[config.mk]
export PLATFORM = ihp-sg13g2
export DESIGN_NAME = id_ex_stage_flat
export DESIGN_NICKNAME = d
export VERILOG_FILES = /design/src/rtl/id_ex_stage_if.sv /design/src/rtl/id_ex_stage.sv /design/src/flat_wrapper.sv
export SDC_FILE = /design/constraint.sdc
export NUM_CORES = 1
export LEC_CHECK = 0
export BUFFER_PORTS_ARGS = -buffer_cell sg13g2_buf_2
export CORE_MARGIN = 24
export CORE_UTILIZATION = 51
export CTS_CLUSTER_DIAMETER = 120
export DETAILED_ROUTE_END_ITERATION = 16
export GPL_TIMING_DRIVEN = 0
export PLACE_DENSITY = 0.78
export SYNTH_ARGS = -nofsm -noshare
export SYNTH_HDL_FRONTEND = slang
export SYNTH_HIERARCHICAL = 1
export SYNTH_SLANG_ARGS = --single-unit
[constraint.sdc]
create_clock -name clk -period 1.2 [get_ports clk]
set_input_delay 0.12 -clock clk [delete_from_list [all_inputs] [get_ports clk]]
set_output_delay 0.12 -clock clk [all_outputs]
set_load 0.005 [all_outputs]
[src/rtl/id_ex_stage_if.sv]
// Bundle of the ID-side inputs, MEM/WB forwarding sources and EX-side outputs
// around the ID/EX pipeline register.
interface id_ex_stage_if #(
  parameter int XLEN = 32,
  parameter int RA_W = 5
);
  logic            id_valid;
  logic [XLEN-1:0] id_pc;
  logic [XLEN-1:0] id_rs1_data;
  logic [XLEN-1:0] id_rs2_data;
  logic [XLEN-1:0] id_imm;
  logic [RA_W-1:0] id_rs1_addr;
  logic [RA_W-1:0] id_rs2_addr;
  logic [RA_W-1:0] id_rd_addr;
  logic            id_rs1_used;
  logic            id_rs2_used;
  logic [3:0]      id_alu_ctrl;
  logic            id_use_imm;
  logic            id_use_pc;
  logic            id_reg_write;
  logic            id_mem_read;
  logic            id_mem_write;
  logic            id_is_branch;

  logic [RA_W-1:0] mem_rd_addr;
  logic            mem_reg_write;
  logic [XLEN-1:0] mem_result;
  logic [RA_W-1:0] wb_rd_addr;
  logic            wb_reg_write;
  logic [XLEN-1:0] wb_result;

  logic            flush;
  logic            ex_stall;

  logic [XLEN-1:0] alu_data0;
  logic [XLEN-1:0] alu_data1;
  logic [3:0]      alu_ctrl;
  logic [XLEN-1:0] ex_store_data;
  logic [XLEN-1:0] ex_pc;
  logic [RA_W-1:0] ex_rd_addr;
  logic            ex_valid;
  logic            ex_reg_write;
  logic            ex_mem_read;
  logic            ex_mem_write;
  logic            ex_is_branch;
  logic            id_hold;

  modport master (
    output id_valid, id_pc, id_rs1_data, id_rs2_data, id_imm,
           id_rs1_addr, id_rs2_addr, id_rd_addr, id_rs1_used, id_rs2_used,
           id_alu_ctrl, id_use_imm, id_use_pc, id_reg_write, id_mem_read,
           id_mem_write, id_is_branch,
           mem_rd_addr, mem_reg_write, mem_result,
           wb_rd_addr, wb_reg_write, wb_result, flush, ex_stall,
    input  alu_data0, alu_data1, alu_ctrl, ex_store_data, ex_pc, ex_rd_addr,
           ex_valid, ex_reg_write, ex_mem_read, ex_mem_write, ex_is_branch,
           id_hold
  );

  modport slave (
    input  id_valid, id_pc, id_rs1_data, id_rs2_data, id_imm,
           id_rs1_addr, id_rs2_addr, id_rd_addr, id_rs1_used, id_rs2_used,
           id_alu_ctrl, id_use_imm, id_use_pc, id_reg_write, id_mem_read,
           id_mem_write, id_is_branch,
           mem_rd_addr, mem_reg_write, mem_result,
           wb_rd_addr, wb_reg_write, wb_result, flush, ex_stall,
    output alu_data0, alu_data1, alu_ctrl, ex_store_data, ex_pc, ex_rd_addr,
           ex_valid, ex_reg_write, ex_mem_read, ex_mem_write, ex_is_branch,
           id_hold
  );
endinterface

[src/rtl/id_ex_stage.sv]
// ID/EX pipeline register with MEM/WB operand forwarding, load-use bubble
// insertion, branch flush and downstream stall hold.
module id_ex_fwd #(
  parameter int XLEN = 32,
  parameter int RA_W = 5
) (
  input  logic [RA_W-1:0] rs_addr_i,
  input  logic [XLEN-1:0] rf_data_i,
  input  logic [RA_W-1:0] mem_rd_addr_i,
  input  logic            mem_reg_write_i,
  input  logic [XLEN-1:0] mem_result_i,
  input  logic [RA_W-1:0] wb_rd_addr_i,
  input  logic            wb_reg_write_i,
  input  logic [XLEN-1:0] wb_result_i,
  output logic [XLEN-1:0] fwd_o
);
  logic mem_hit, wb_hit;

  // x0 is hardwired zero, so a write to it must never be forwarded
  assign mem_hit = mem_reg_write_i && (mem_rd_addr_i != '0) && (mem_rd_addr_i == rs_addr_i);
  assign wb_hit  = wb_reg_write_i  && (wb_rd_addr_i  != '0) && (wb_rd_addr_i  == rs_addr_i);
  assign fwd_o   = mem_hit ? mem_result_i : (wb_hit ? wb_result_i : rf_data_i);
endmodule

module id_ex_stage #(
  parameter int XLEN = 32,
  parameter int RA_W = 5
) (
  input  logic         clk,
  input  logic         rst_n,
  id_ex_stage_if.slave bus
);
  localparam int NUM_SRC = 2;

  typedef struct packed {
    logic            valid;
    logic            reg_write;
    logic            mem_read;
    logic            mem_write;
    logic            is_branch;
    logic [3:0]      alu_ctrl;
    logic            use_imm;
    logic            use_pc;
    logic [RA_W-1:0] rs1_addr;
    logic [RA_W-1:0] rs2_addr;
    logic [RA_W-1:0] rd_addr;
    logic [XLEN-1:0] pc;
    logic [XLEN-1:0] rs1_data;
    logic [XLEN-1:0] rs2_data;
    logic [XLEN-1:0] imm;
  } ex_reg_t;

  ex_reg_t ex_q, ex_d;
  logic    load_use;

  logic [NUM_SRC-1:0][RA_W-1:0] src_addr;
  logic [NUM_SRC-1:0][XLEN-1:0] src_data;
  logic [NUM_SRC-1:0][XLEN-1:0] fwd_data;

  // Only a load sitting in EX can create a hazard; a flush kills the ID instruction anyway
  assign load_use = ex_q.valid && ex_q.mem_read && (ex_q.rd_addr != '0) && bus.id_valid &&
                    ((bus.id_rs1_used && (bus.id_rs1_addr == ex_q.rd_addr)) ||
                     (bus.id_rs2_used && (bus.id_rs2_addr == ex_q.rd_addr))) &&
                    !bus.flush;
  assign bus.id_hold = bus.ex_stall || load_use;

  always_comb begin
    ex_d = ex_q;
    if (bus.flush) begin
      ex_d = '0;
    end else if (bus.ex_stall) begin
      ex_d = ex_q;
    end else if (load_use || !bus.id_valid) begin
      ex_d = '0;
    end else begin
      ex_d.valid     = 1'b1;
      ex_d.reg_write = bus.id_reg_write;
      ex_d.mem_read  = bus.id_mem_read;
      ex_d.mem_write = bus.id_mem_write;
      ex_d.is_branch = bus.id_is_branch;
      ex_d.alu_ctrl  = bus.id_alu_ctrl;
      ex_d.use_imm   = bus.id_use_imm;
      ex_d.use_pc    = bus.id_use_pc;
      ex_d.rs1_addr  = bus.id_rs1_addr;
      ex_d.rs2_addr  = bus.id_rs2_addr;
      ex_d.rd_addr   = bus.id_rd_addr;
      ex_d.pc        = bus.id_pc;
      ex_d.rs1_data  = bus.id_rs1_data;
      ex_d.rs2_data  = bus.id_rs2_data;
      ex_d.imm       = bus.id_imm;
    end
  end

  always_ff @(posedge clk) begin
    if (!rst_n) ex_q <= '0;
    else        ex_q <= ex_d;
  end

  assign src_addr[0] = ex_q.rs1_addr;
  assign src_addr[1] = ex_q.rs2_addr;
  assign src_data[0] = ex_q.rs1_data;
  assign src_data[1] = ex_q.rs2_data;

  for (genvar g = 0; g < NUM_SRC; g++) begin : g_fwd
    id_ex_fwd #(.XLEN(XLEN), .RA_W(RA_W)) u_fwd (
      .rs_addr_i      (src_addr[g]),
      .rf_data_i      (src_data[g]),
      .mem_rd_addr_i  (bus.mem_rd_addr),
      .mem_reg_write_i(bus.mem_reg_write),
      .mem_result_i   (bus.mem_result),
      .wb_rd_addr_i   (bus.wb_rd_addr),
      .wb_reg_write_i (bus.wb_reg_write),
      .wb_result_i    (bus.wb_result),
      .fwd_o          (fwd_data[g])
    );
  end

  assign bus.alu_data0     = ex_q.use_pc  ? ex_q.pc  : fwd_data[0];
  assign bus.alu_data1     = ex_q.use_imm ? ex_q.imm : fwd_data[1];
  assign bus.ex_store_data = fwd_data[1];
  assign bus.alu_ctrl      = ex_q.alu_ctrl;
  assign bus.ex_pc         = ex_q.pc;
  assign bus.ex_rd_addr    = ex_q.rd_addr;
  assign bus.ex_valid      = ex_q.valid;
  assign bus.ex_reg_write  = ex_q.reg_write;
  assign bus.ex_mem_read   = ex_q.mem_read;
  assign bus.ex_mem_write  = ex_q.mem_write;
  assign bus.ex_is_branch  = ex_q.is_branch;
endmodule

[src/flat_wrapper.sv]
// flat-port wrapper written by rule: the top's interface ports become plain ports
module id_ex_stage_flat 
#(
  parameter int XLEN = 32,
  parameter int RA_W = 5
)
  (clk, rst_n, bus_id_valid, bus_id_pc, bus_id_rs1_data, bus_id_rs2_data, bus_id_imm, bus_id_rs1_addr, bus_id_rs2_addr, bus_id_rd_addr, bus_id_rs1_used, bus_id_rs2_used, bus_id_alu_ctrl, bus_id_use_imm, bus_id_use_pc, bus_id_reg_write, bus_id_mem_read, bus_id_mem_write, bus_id_is_branch, bus_mem_rd_addr, bus_mem_reg_write, bus_mem_result, bus_wb_rd_addr, bus_wb_reg_write, bus_wb_result, bus_flush, bus_ex_stall, bus_alu_data0, bus_alu_data1, bus_alu_ctrl, bus_ex_store_data, bus_ex_pc, bus_ex_rd_addr, bus_ex_valid, bus_ex_reg_write, bus_ex_mem_read, bus_ex_mem_write, bus_ex_is_branch, bus_id_hold);
  id_ex_stage_if #(.XLEN(XLEN), .RA_W(RA_W)) bus_i ();
  input  logic clk;
  input  logic rst_n;
  input wire logic [$bits(bus_i.id_valid)-1:0] bus_id_valid;
  input wire logic [$bits(bus_i.id_pc)-1:0] bus_id_pc;
  input wire logic [$bits(bus_i.id_rs1_data)-1:0] bus_id_rs1_data;
  input wire logic [$bits(bus_i.id_rs2_data)-1:0] bus_id_rs2_data;
  input wire logic [$bits(bus_i.id_imm)-1:0] bus_id_imm;
  input wire logic [$bits(bus_i.id_rs1_addr)-1:0] bus_id_rs1_addr;
  input wire logic [$bits(bus_i.id_rs2_addr)-1:0] bus_id_rs2_addr;
  input wire logic [$bits(bus_i.id_rd_addr)-1:0] bus_id_rd_addr;
  input wire logic [$bits(bus_i.id_rs1_used)-1:0] bus_id_rs1_used;
  input wire logic [$bits(bus_i.id_rs2_used)-1:0] bus_id_rs2_used;
  input wire logic [$bits(bus_i.id_alu_ctrl)-1:0] bus_id_alu_ctrl;
  input wire logic [$bits(bus_i.id_use_imm)-1:0] bus_id_use_imm;
  input wire logic [$bits(bus_i.id_use_pc)-1:0] bus_id_use_pc;
  input wire logic [$bits(bus_i.id_reg_write)-1:0] bus_id_reg_write;
  input wire logic [$bits(bus_i.id_mem_read)-1:0] bus_id_mem_read;
  input wire logic [$bits(bus_i.id_mem_write)-1:0] bus_id_mem_write;
  input wire logic [$bits(bus_i.id_is_branch)-1:0] bus_id_is_branch;
  input wire logic [$bits(bus_i.mem_rd_addr)-1:0] bus_mem_rd_addr;
  input wire logic [$bits(bus_i.mem_reg_write)-1:0] bus_mem_reg_write;
  input wire logic [$bits(bus_i.mem_result)-1:0] bus_mem_result;
  input wire logic [$bits(bus_i.wb_rd_addr)-1:0] bus_wb_rd_addr;
  input wire logic [$bits(bus_i.wb_reg_write)-1:0] bus_wb_reg_write;
  input wire logic [$bits(bus_i.wb_result)-1:0] bus_wb_result;
  input wire logic [$bits(bus_i.flush)-1:0] bus_flush;
  input wire logic [$bits(bus_i.ex_stall)-1:0] bus_ex_stall;
  output wire logic [$bits(bus_i.alu_data0)-1:0] bus_alu_data0;
  output wire logic [$bits(bus_i.alu_data1)-1:0] bus_alu_data1;
  output wire logic [$bits(bus_i.alu_ctrl)-1:0] bus_alu_ctrl;
  output wire logic [$bits(bus_i.ex_store_data)-1:0] bus_ex_store_data;
  output wire logic [$bits(bus_i.ex_pc)-1:0] bus_ex_pc;
  output wire logic [$bits(bus_i.ex_rd_addr)-1:0] bus_ex_rd_addr;
  output wire logic [$bits(bus_i.ex_valid)-1:0] bus_ex_valid;
  output wire logic [$bits(bus_i.ex_reg_write)-1:0] bus_ex_reg_write;
  output wire logic [$bits(bus_i.ex_mem_read)-1:0] bus_ex_mem_read;
  output wire logic [$bits(bus_i.ex_mem_write)-1:0] bus_ex_mem_write;
  output wire logic [$bits(bus_i.ex_is_branch)-1:0] bus_ex_is_branch;
  output wire logic [$bits(bus_i.id_hold)-1:0] bus_id_hold;
  assign bus_i.id_valid = bus_id_valid;
  assign bus_i.id_pc = bus_id_pc;
  assign bus_i.id_rs1_data = bus_id_rs1_data;
  assign bus_i.id_rs2_data = bus_id_rs2_data;
  assign bus_i.id_imm = bus_id_imm;
  assign bus_i.id_rs1_addr = bus_id_rs1_addr;
  assign bus_i.id_rs2_addr = bus_id_rs2_addr;
  assign bus_i.id_rd_addr = bus_id_rd_addr;
  assign bus_i.id_rs1_used = bus_id_rs1_used;
  assign bus_i.id_rs2_used = bus_id_rs2_used;
  assign bus_i.id_alu_ctrl = bus_id_alu_ctrl;
  assign bus_i.id_use_imm = bus_id_use_imm;
  assign bus_i.id_use_pc = bus_id_use_pc;
  assign bus_i.id_reg_write = bus_id_reg_write;
  assign bus_i.id_mem_read = bus_id_mem_read;
  assign bus_i.id_mem_write = bus_id_mem_write;
  assign bus_i.id_is_branch = bus_id_is_branch;
  assign bus_i.mem_rd_addr = bus_mem_rd_addr;
  assign bus_i.mem_reg_write = bus_mem_reg_write;
  assign bus_i.mem_result = bus_mem_result;
  assign bus_i.wb_rd_addr = bus_wb_rd_addr;
  assign bus_i.wb_reg_write = bus_wb_reg_write;
  assign bus_i.wb_result = bus_wb_result;
  assign bus_i.flush = bus_flush;
  assign bus_i.ex_stall = bus_ex_stall;
  assign bus_alu_data0 = bus_i.alu_data0;
  assign bus_alu_data1 = bus_i.alu_data1;
  assign bus_alu_ctrl = bus_i.alu_ctrl;
  assign bus_ex_store_data = bus_i.ex_store_data;
  assign bus_ex_pc = bus_i.ex_pc;
  assign bus_ex_rd_addr = bus_i.ex_rd_addr;
  assign bus_ex_valid = bus_i.ex_valid;
  assign bus_ex_reg_write = bus_i.ex_reg_write;
  assign bus_ex_mem_read = bus_i.ex_mem_read;
  assign bus_ex_mem_write = bus_i.ex_mem_write;
  assign bus_ex_is_branch = bus_i.ex_is_branch;
  assign bus_id_hold = bus_i.id_hold;
  id_ex_stage #(.XLEN(XLEN), .RA_W(RA_W)) u_core (.clk(clk), .rst_n(rst_n), .bus(bus_i));
endmodule
[Word-level counts from Yosys, hierarchy flattened]
Cells that the tools add are included.
Operators by class
  equality and inequality tests: 6
  muxes and demuxes: 7
  bitwise logic cells: 1
  reductions and logical operators: 22
Operators with widths (count)
  $mux W32: 6
  $mux W154: 1
  $eq A5 B5 Y1: 6
  $reduce_bool A5 Y1: 3
  $logic_and A1 B1 Y1: 13
  $logic_or A1 B1 Y1: 3
  $logic_not A1 Y1: 2
  $reduce_or A2 Y1: 1
  $not A1 Y1: 1
Storage, ports and cells
  flip-flop bits (word level): 154
  bits of input ports: 236
  output and inout bits: 143
  logic and storage cells: 51

[Depth between registers and ports, before layout]
Gate-level depths: netlist of run 1.
  depth after elaboration: 7
  gate-level depth with buffers: 8

[Cells and area by module]
The synthesis of run 1 kept the hierarchy.
Modules (own cells, without submodules)
  id_ex_stage: times used 1, cells each 1236, area each 20658.7 um^2, sequential area each 7544.3 um^2
  id_ex_fwd: times used 2, cells each 91, area each 1651.1 um^2, sequential area each 0.0 um^2

[Least setup slack after synthesis of run 1]
OpenSTA, ideal clock, no wires.
  kind: register -> output
  from: register u_core/ex_q[136] in the netlist's numbering
  to: output port bus_alu_data1[10]
  arrival: 1.145 ns
  setup slack: -0.065 ns
  stages on the path, launching flop included: 9
  buffers on the path: 2
  cells stage by stage: dfrbpq_1 xor2_1 nor3_2 and4_1 buf_8 buf_16 mux2_1 mux2_1 mux2_1
On the way
  cells in the longest elaborated chain, start to end: 5
RTL lines
  start: declaration: RTL line id_ex_stage.sv:53  | ex_reg_t ex_q, ex_d;
  start signal: assignment: RTL line id_ex_stage.sv:95  | if (!rst_n) ex_q <= '0;
  start signal: assignment: RTL line id_ex_stage.sv:96  | else ex_q <= ex_d;
  $eq A5 B5 Y1: RTL line id_ex_stage.sv:21  | assign wb_hit = wb_reg_write_i && (wb_rd_addr_i != '0) && (wb_rd_addr_i == rs_addr_i);
  $logic_and A1 B1 Y1: RTL line id_ex_stage.sv:21
  $mux W32: RTL line id_ex_stage.sv:22  | assign fwd_o = mem_hit ? mem_result_i : (wb_hit ? wb_result_i : rf_data_i);
  $mux W32 *: RTL line id_ex_stage.sv:22
  net bus_ex_store_data[10]: RTL line flat_wrapper.sv:39  | output wire logic [$bits(bus_i.ex_store_data)-1:0] bus_ex_store_data;
  $mux W32 *: RTL line id_ex_stage.sv:119  | assign bus.alu_data1 = ex_q.use_imm ? ex_q.imm : fwd_data[1];
  end: declaration: RTL line flat_wrapper.sv:37  | output wire logic [$bits(bus_i.alu_data1)-1:0] bus_alu_data1;
Mark *: on every way through the listed nets, which the timed path passes. The rest lies on a longest branch.

[Worst setup path after layout of run 1]
  from: register u_core/ex_q[134] in the netlist's numbering
  to: output port bus_alu_data1[28]
On the way
  cells in the longest elaborated chain, start to end: 5
RTL lines (RTL line)
  $eq A5 B5 Y1: id_ex_stage.sv:21
  $logic_and A1 B1 Y1: id_ex_stage.sv:21
  $mux W32: id_ex_stage.sv:22
  $mux W32 *: id_ex_stage.sv:22
  $mux W32 *: id_ex_stage.sv:119
Every way passes the cells marked *; elsewhere a longest branch is shown, timed or not.

==> results of run 1 <==
layer usage:
metal | routed length, um | track usage (%) | share of wire, %
Metal5 | 682 | 0.198 | 0.74
Metal2 | 40600 | 36.7 | 44
Metal4 | 9950 | 2.42 | 11
Metal3 | 41200 | 25.8 | 45
final cells by class:
| cell class | instances | area [um2] | share of cell area [%] |
|---|---|---|---|
| multi-input combinational | 1024 | 13500 | 37.4 |
| timing repair buffer | 681 | 8390 | 23.3 |
| sequential | 154 | 7570 | 21.0 |
| clock inverter | 6 | 32.7 | 0.0907 |
| inverter | 2 | 10.9 | 0.0302 |
| clock buffer | 51 | 1520 | 4.22 |
| buffer | 231 | 3900 | 10.8 |
| tie | 154 | 1120 | 3.11 |
where the power goes:
| group | total, W | switching, W | internal, W |
|---|---|---|---|
| clock network | 0.00599 | 0.00200 | 0.00399 |
| logic | 0.00336 | 0.00151 | 0.00184 |
| registers | 0.00731 | 0.000108 | 0.00720 |
Yosys cell counts, drive strengths merged (3+ instances only):
cell type,number
a21oi,156
nand4,153
a221oi,154
and2,156
nand3,3
nand2,5
buf,237
xnor2,12
or3,154
mux2,192
xor2,14
nor4,7
dfrbpq,154
nor3,7
o21ai,3
through the flow:
stage | TNS (ps) | hold WS (ps) | total power (W)
3_5_place_dp | -195630 | 368 | 0.00964
2_1_floorplan | -682 | 281 | 0.00856
6_report | -104840 | 41.4 | 0.0167
3_3_place_gp | -58830 | 361 | 0.00939
4_1_cts | -97430 | 10.6 | 0.0161
5_1_grt | -122430 | 17.0 | 0.0170
registers in the layout, summed over array words and instances (netlist names):
register                 cells
u_core/bus.ex_is_branch      1
u_core/bus.ex_valid          1
u_core/bus.ex_mem_read       1
u_core/bus.ex_mem_write      1
u_core/bus.ex_rd_addr        5
u_core/ex_q                108
u_core/bus.alu_ctrl          4
u_core/bus.ex_reg_write      1
u_core/bus.ex_pc            32
kinds of logic after synthesis:
group	share of synthesized area, %
mux	14.6
compound gates	15.4
other cells	0.0303
simple gates	22.5
xor+xnor	1.58
flops	31.5
buf+inv	14.4
worst max path at each step:
stage,end,slack (ps),cells after the start
2_1_floorplan,bus_alu_data1[10],-20,8
3_3_place_gp,bus_alu_data1[28],-610,7
3_5_place_dp,bus_id_hold,-1050,9
4_1_cts,bus_alu_data1[18],-730,10
5_1_grt,bus_alu_data1[18],-870,11
6_report,bus_alu_data1[28],-780,11
what timing repair did:
action,CTS,global route
setup endpoints to repair,250,251
pin swaps,55,120
gates resized for setup,338,179
setup buffers,79,45
worst max-delay path: stages, from the launching register on:
cell and delay, ps:
dfrbpq_2 210, buf_1 90, nor4_1 50, nor3_1 120, a21oi_1 70, nor3_2 120
buf_8 120, buf_8 80, buf_4 140, mux2_2 220, mux2_2 170, buf_2 90
==> metrics.md, run 1 <==
| Metric | Value |
|---|---|
| Status | complete, but fails checks |
| Failing checks | max-fanout violations, negative setup slack |
| Dpl cell area | roughly 30000 um2 |
| Setup ws final | -784 ps |
| IO Count | 379 |
| Antenna violations before repair | 0 |
| Startpoint types | flop |
| WHS Endpoint | u_core/ex_q[70] |
| Maxcap violations | 0 |
| Vias in the first global route | 15100 |
| Hold Crit Depth | 4 |
| R2R depth | 12 |
| Critical-path maximum fanout | 8 |
| Nets@finish | 2533 |
| Worst Hold Class | primary input to flop |
| Util after Layout | 78.5% |
| Num tapcells | 0 |
| Routed Antenna Nets | 0 |
| PD cells | 463 nW/um2 |
| Design area | ~36000 um2 |
| Most frequent cells in the layout | buf_2 (476), buf_1 (226), mux2_1 (179) |
| Yosys warns | 6 |
| Sequential area share after synthesis | 31.5% |
| Synth-to-layout area growth | 50.2% |
| R2R setup slack | -320 ps |
| Residual DRC count | 0 |
| Commonest non-fill, non-tap cell in the layout | buf_2 |
| Worst slack at placement | -1050 ps |
| Fin crit period | 1980 ps |
| Via density | 6.96 |
| Aggregate global-route resource usage | around 16% |
| Port Buffer Count | 378 |
| Max-fanout violation count | 1 |
| Final wirelength | 92400 um |
| Cts bufs inserted | 49 |
| Row cnt | 56 |
| Register bit total from synthesis | 154 |
| Static leakage | 1030 nW |
| Placed cell count | around 2100 |
| Dpl hpwl | 67800 um |
| Clock root cell | buf_8 |
| CORE AREA | 45800 um2 |
| Cell Count, Final, Fillers Out | 2303 |
| Drt first pass iters | 5 |
| Post-CTS Hold Buffers | 0 |
| RSZ-0062 raised after global routing | yes |
| Slew Viols, Final | 0 |
| Via count | 16000 |
| Crit end category | primary output |
| Fmax achieved | 504 MHz |
| Min-delay src | bus_id_rs1_data[6] |
| H-tree levels | 5 |
| RePlAce Congestion | ~0.61 |
| Final hold viol count | 0 |
| CTS tree | done |
| VDD IR-drop max | 12800 uV |
| Netlist cell types | 30 |
| Largest cells by area after synthesis | dfrbpq_1 (31%), mux2_1 (14%), a221oi_1 (9.3%) |
| Die width | 265 um |
| RR Endpoint | u_core/bus.ex_pc[25] |
| Share of the synthesized area in the top cell type | 31.5% |
| Skew final | 7.26 ps |
| Sink Count | between 150 and 200 |
| Final Cycle Share | 165% |
| Synth Instances | 1418 |
| Final setup fails | 251 |
| Max-slew headroom | 85.5% |
| First-pass GRT wire length | 124000 um |
| Top FF cell, synth | dfrbpq_1 |
| Total gr overflow | 0 |
| Routed WL per cell | 40.1 um |
| Die Ht | 265 um |
| Worst slew pin tran | around 360 ps |
| Initial Util | 52.3% |
| Critical path class | flop to primary output |
| Critical path arrival | 1860 ps |
| Crit path from | u_core/ex_q[134] |
| Antenna cells | 0 |
| DR iter-0 viols | 1595 |
| Die ar. | 70100 um2 |
| CP required | 1080 ps |
| Ratio of cells with drive above 1 in the final layout | ~37% |
| R2r startpoint | u_core/bus.ex_rd_addr[4] |
| Largest net degree at the start of global routing | 17 |
| Clock Tree Buf Depth | 3 |
| Area leader, netlist | dfrbpq_1 |
| Worst skew pair latency | 380 ps |
| Synthesized area | 24000 um2 |
| Worst-path clk slew | roughly 30 ps |
| # fillers | 1763 |
| Avg Inst Size Synth | 16.9 um2 |
Note: power is estimated with default switching activity, not from simulation.
==> run 2: changes to the inputs <==
--- a/config.mk
+++ b/config.mk
@@ -12,6 +12,7 @@
 export DETAILED_ROUTE_END_ITERATION = 16
 export GPL_TIMING_DRIVEN = 0
 export PLACE_DENSITY = 0.78
+export REMOVE_ABC_BUFFERS = 1
 export SYNTH_ARGS = -nofsm -noshare
 export SYNTH_HDL_FRONTEND = slang
 export SYNTH_HIERARCHICAL = 1
==> metrics.md, run 2 (synthesis results as in run 1) <==
| Metric | Value |
|---|---|
| Critical path arrival | 1830 ps (was 1860 ps) |
| Logic pwr share | 16.2% (was 20.1%) |
| RSZ-0062 raised after global routing | yes (unchanged) |
| Largest net degree at the start of global routing | 17 (unchanged) |
| P_sw | 0.00339 W (was 0.00362 W) |
| Maxcap violations | 0 (unchanged) |
| WP buf/inv | 3 (was 5) |
| Initial Util | 52.3% (unchanged) |
| Clock root cell | buf_8 (unchanged) |
| # fillers | 2040 (was 1763) |
| Clock Tree Buf Depth | 3 (unchanged) |
| Antenna cells | 0 (unchanged) |
| VDD IR-drop max | 15900 uV (was 12800 uV) |
| Via density | 7.13 (was 6.96) |
| H-tree levels | 5 (unchanged) |
| Vias in the first global route | 14700 (was 15100) |
| Residual DRC count | 0 (unchanged) |
| CP Cell Sequence | or2_1, o21ai_1, and4_2, buf_16, buf_16, mux2_1, mux2_2, mux2_1, buf_2 (was buf_1, nor4_1, nor3_1, a21oi_1, nor3_2, buf_8, buf_8, buf_4, mux2_2, mux2_2, buf_2) |
| Slew Viols, Final | 0 (unchanged) |
| CP delay by family, top | multiplexers (was buffers and inverters) |
| Synth-to-layout area growth | 35.9% (was 50.2%) |
| Flop pwr share | 46.2% (was 43.9%) |
| R2R setup slack | -210 ps (was -320 ps) |
| RR Endpoint | u_core/ex_q[37] (was u_core/bus.ex_pc[25]) |
| Static leakage | 1150 nW (was 1030 nW) |
| Most frequent cells in the layout | buf_2 (442), mux2_1 (184), buf_1 (162) (was buf_2 (476), buf_1 (226), mux2_1 (179)) |
| Antenna violations before repair | 0 (unchanged) |
| Max reg flops | 108 (unchanged) |
| PD cells | 485 nW/um2 (was 463 nW/um2) |
| CTS tree | done (unchanged) |
| Die ar. | 70100 um2 (unchanged) |
| Final hold viol count | 0 (unchanged) |
| Worst Hold Class | primary input to flop (unchanged) |
| Num tapcells | 0 (unchanged) |
| Crit-path slowest cell | and4_2 (was mux2_2) |
| Final setup fails | 242 (was 251) |
| Total gr overflow | 0 (unchanged) |
| Fmax achieved | 513 MHz (was 504 MHz) |
| CORE AREA | 45800 um2 (unchanged) |
| Max-slew headroom | 84.3% (was 85.5%) |
| Dpl hpwl | 64200 um (was 67800 um) |
| Port Buffer Count | 378 (unchanged) |
| Setup ws final | -751 ps (was -784 ps) |
| Worst slack at placement | -1150 ps (was -1050 ps) |
| R2r startpoint | u_core/bus.ex_rd_addr[4] (unchanged) |
| Row cnt | 56 (unchanged) |
| Hold Crit Depth | 4 (unchanged) |
| Setup TNS | -82870 ps (was -104840 ps) |
| Die width | 265 um (unchanged) |
| Routed Antenna Nets | 0 (unchanged) |
| Commonest non-fill, non-tap cell in the layout | buf_2 (unchanged) |
| Worst skew pair latency | 370 ps (was 380 ps) |
| Cts bufs inserted | 49 (unchanged) |
| Max-fanout violation count | 1 (unchanged) |
| First-pass GRT wire length | 119000 um (was 124000 um) |
| Status | complete, but fails checks (unchanged) |
| Drt first pass iters | 5 (unchanged) |
| Crit end category | primary output (unchanged) |
| Final wirelength | 85900 um (was 92400 um) |
| Nets@finish | 2386 (was 2533) |
| Routed WL per cell | 39.9 um (was 40.1 um) |
| IO Count | 379 (unchanged) |
| Worst slew pin tran | 393 ps (was 363 ps) |
| Final Cycle Share | 163% (was 165%) |
| CP required | 1080 ps (about the same) |
| Fin crit period | 1950 ps (was 1980 ps) |
| Sw Ratio | 21.4% (was 21.8%) |
| Worst-path clk slew | 30 ps (about the same) |
| Min-delay src | bus_id_imm[3] (was bus_id_rs1_data[6]) |
| Cell Count, Final, Fillers Out | 2154 (was 2303) |
| Startpoint types | flop (unchanged) |
| Critical path class | flop to primary output (unchanged) |
| Worst path max stage delay | 290 ps (was 220 ps) |
| Failing checks | max-fanout violations, negative setup slack (unchanged) |
| Sink Count | 154 (unchanged) |
| Critical-path maximum fanout | 8 (unchanged) |
| Clock group share of total power | 37.6% (was 36.0%) |
| Placed cell count | 2027 (was 2137) |
| Biggest register | u_core/ex_q (unchanged) |
| WHS Endpoint | u_core/ex_q[3] (was u_core/ex_q[70]) |
| DR iter-0 viols | 1663 (was 1595) |
| Internal | 0.0124 W (was 0.0130 W) |
| Ratio of cells with drive above 1 in the final layout | 32.0% (was 37.4%) |
| Util after Layout | 71.1% (was 78.5%) |
| Aggregate global-route resource usage | 15.1% (was 15.9%) |
| Via count | 15300 (was 16000) |
| Skew final | 6.62 ps (was 7.26 ps) |
| Die Ht | 265 um (unchanged) |
| RePlAce Congestion | 0.580 (was 0.614) |
| R2R depth | 10 (was 12) |
## run 2: layout make-up
cell class	instances	area, um2	share of cell area (%)
timing repair buffer	765	9350	28.7
clock buffer	49	1500	4.62
multi-input combinational	1024	13000	39.9
clock inverter	6	32.7	0.100
inverter	2	10.9	0.0334
tie	154	1120	3.43
sequential	154	7570	23.2
## run 2: layer usage
metal | vias up | wire length (um) | global-route usage (%) | share of wire [%]
Metal5 | - | 196 | 0 | 0.23
Metal4 | 30 | 8740 | 1.63 | 10
Metal3 | 1213 | 37300 | 23.4 | 43
Metal1 | 6839 | - | - | -
Metal2 | 7266 | 39700 | 36.7 | 46
## run 2: worst max-delay path by stage
stage	start	slack, ps	end	depth (start not counted)
after floorplan	bus_ex_stall	-4530	u_core/bus.alu_ctrl[0]	4
after global placement	bus_ex_stall	-9940	u_core/ex_q[12]	5
after global routing	u_core/ex_q[135]	-840	bus_alu_data1[30]	9
final	u_core/ex_q[135]	-750	bus_alu_data1[30]	9
after CTS	u_core/ex_q[141]	-730	bus_alu_data0[30]	9
after detailed placement	u_core/ex_q[138]	-1150	bus_alu_data0[30]	10
## run 2: worst reg2reg max path, stage delays in order (launching register included)
cell and delay [ps]:
dfrbpq_2 200, xor2_1 130, nor4_2 180, buf_2 140
buf_8 90, buf_8 70, buf_16 70, buf_16 80
buf_8 70, a221oi_1 70, or3_1 180
## run 2: timing repair
item                                    in CTS  in global routing
resized for setup                          246                277
pin swaps                                    3                 54
setup buffers                               46                 37
cloned                                       0                  0
hold buffers                                 0                  0
endpoints found under the setup margin     251                251
## run 2: through the flow
step	cell area (um2)	power, W	hold slack [ps]
global route	32600	0.0162	21.8
detailed placement	27300	0.00930	356
floorplan	21600	0.00815	281
CTS	30200	0.0153	11.1
finish	32600	0.0158	43.8
global placement	25100	0.00903	358
## run 2: power groups by stage
stage	clock, W	sequential [W]	combinational (W)
after floorplan	0	0.00733	0.000822
after CTS	0.00594	0.00729	0.00209
after global placement	0	0.00736	0.00166
after detailed placement	0	0.00735	0.00195
after global routing	0.00620	0.00731	0.00270
final	0.00595	0.00730	0.00256
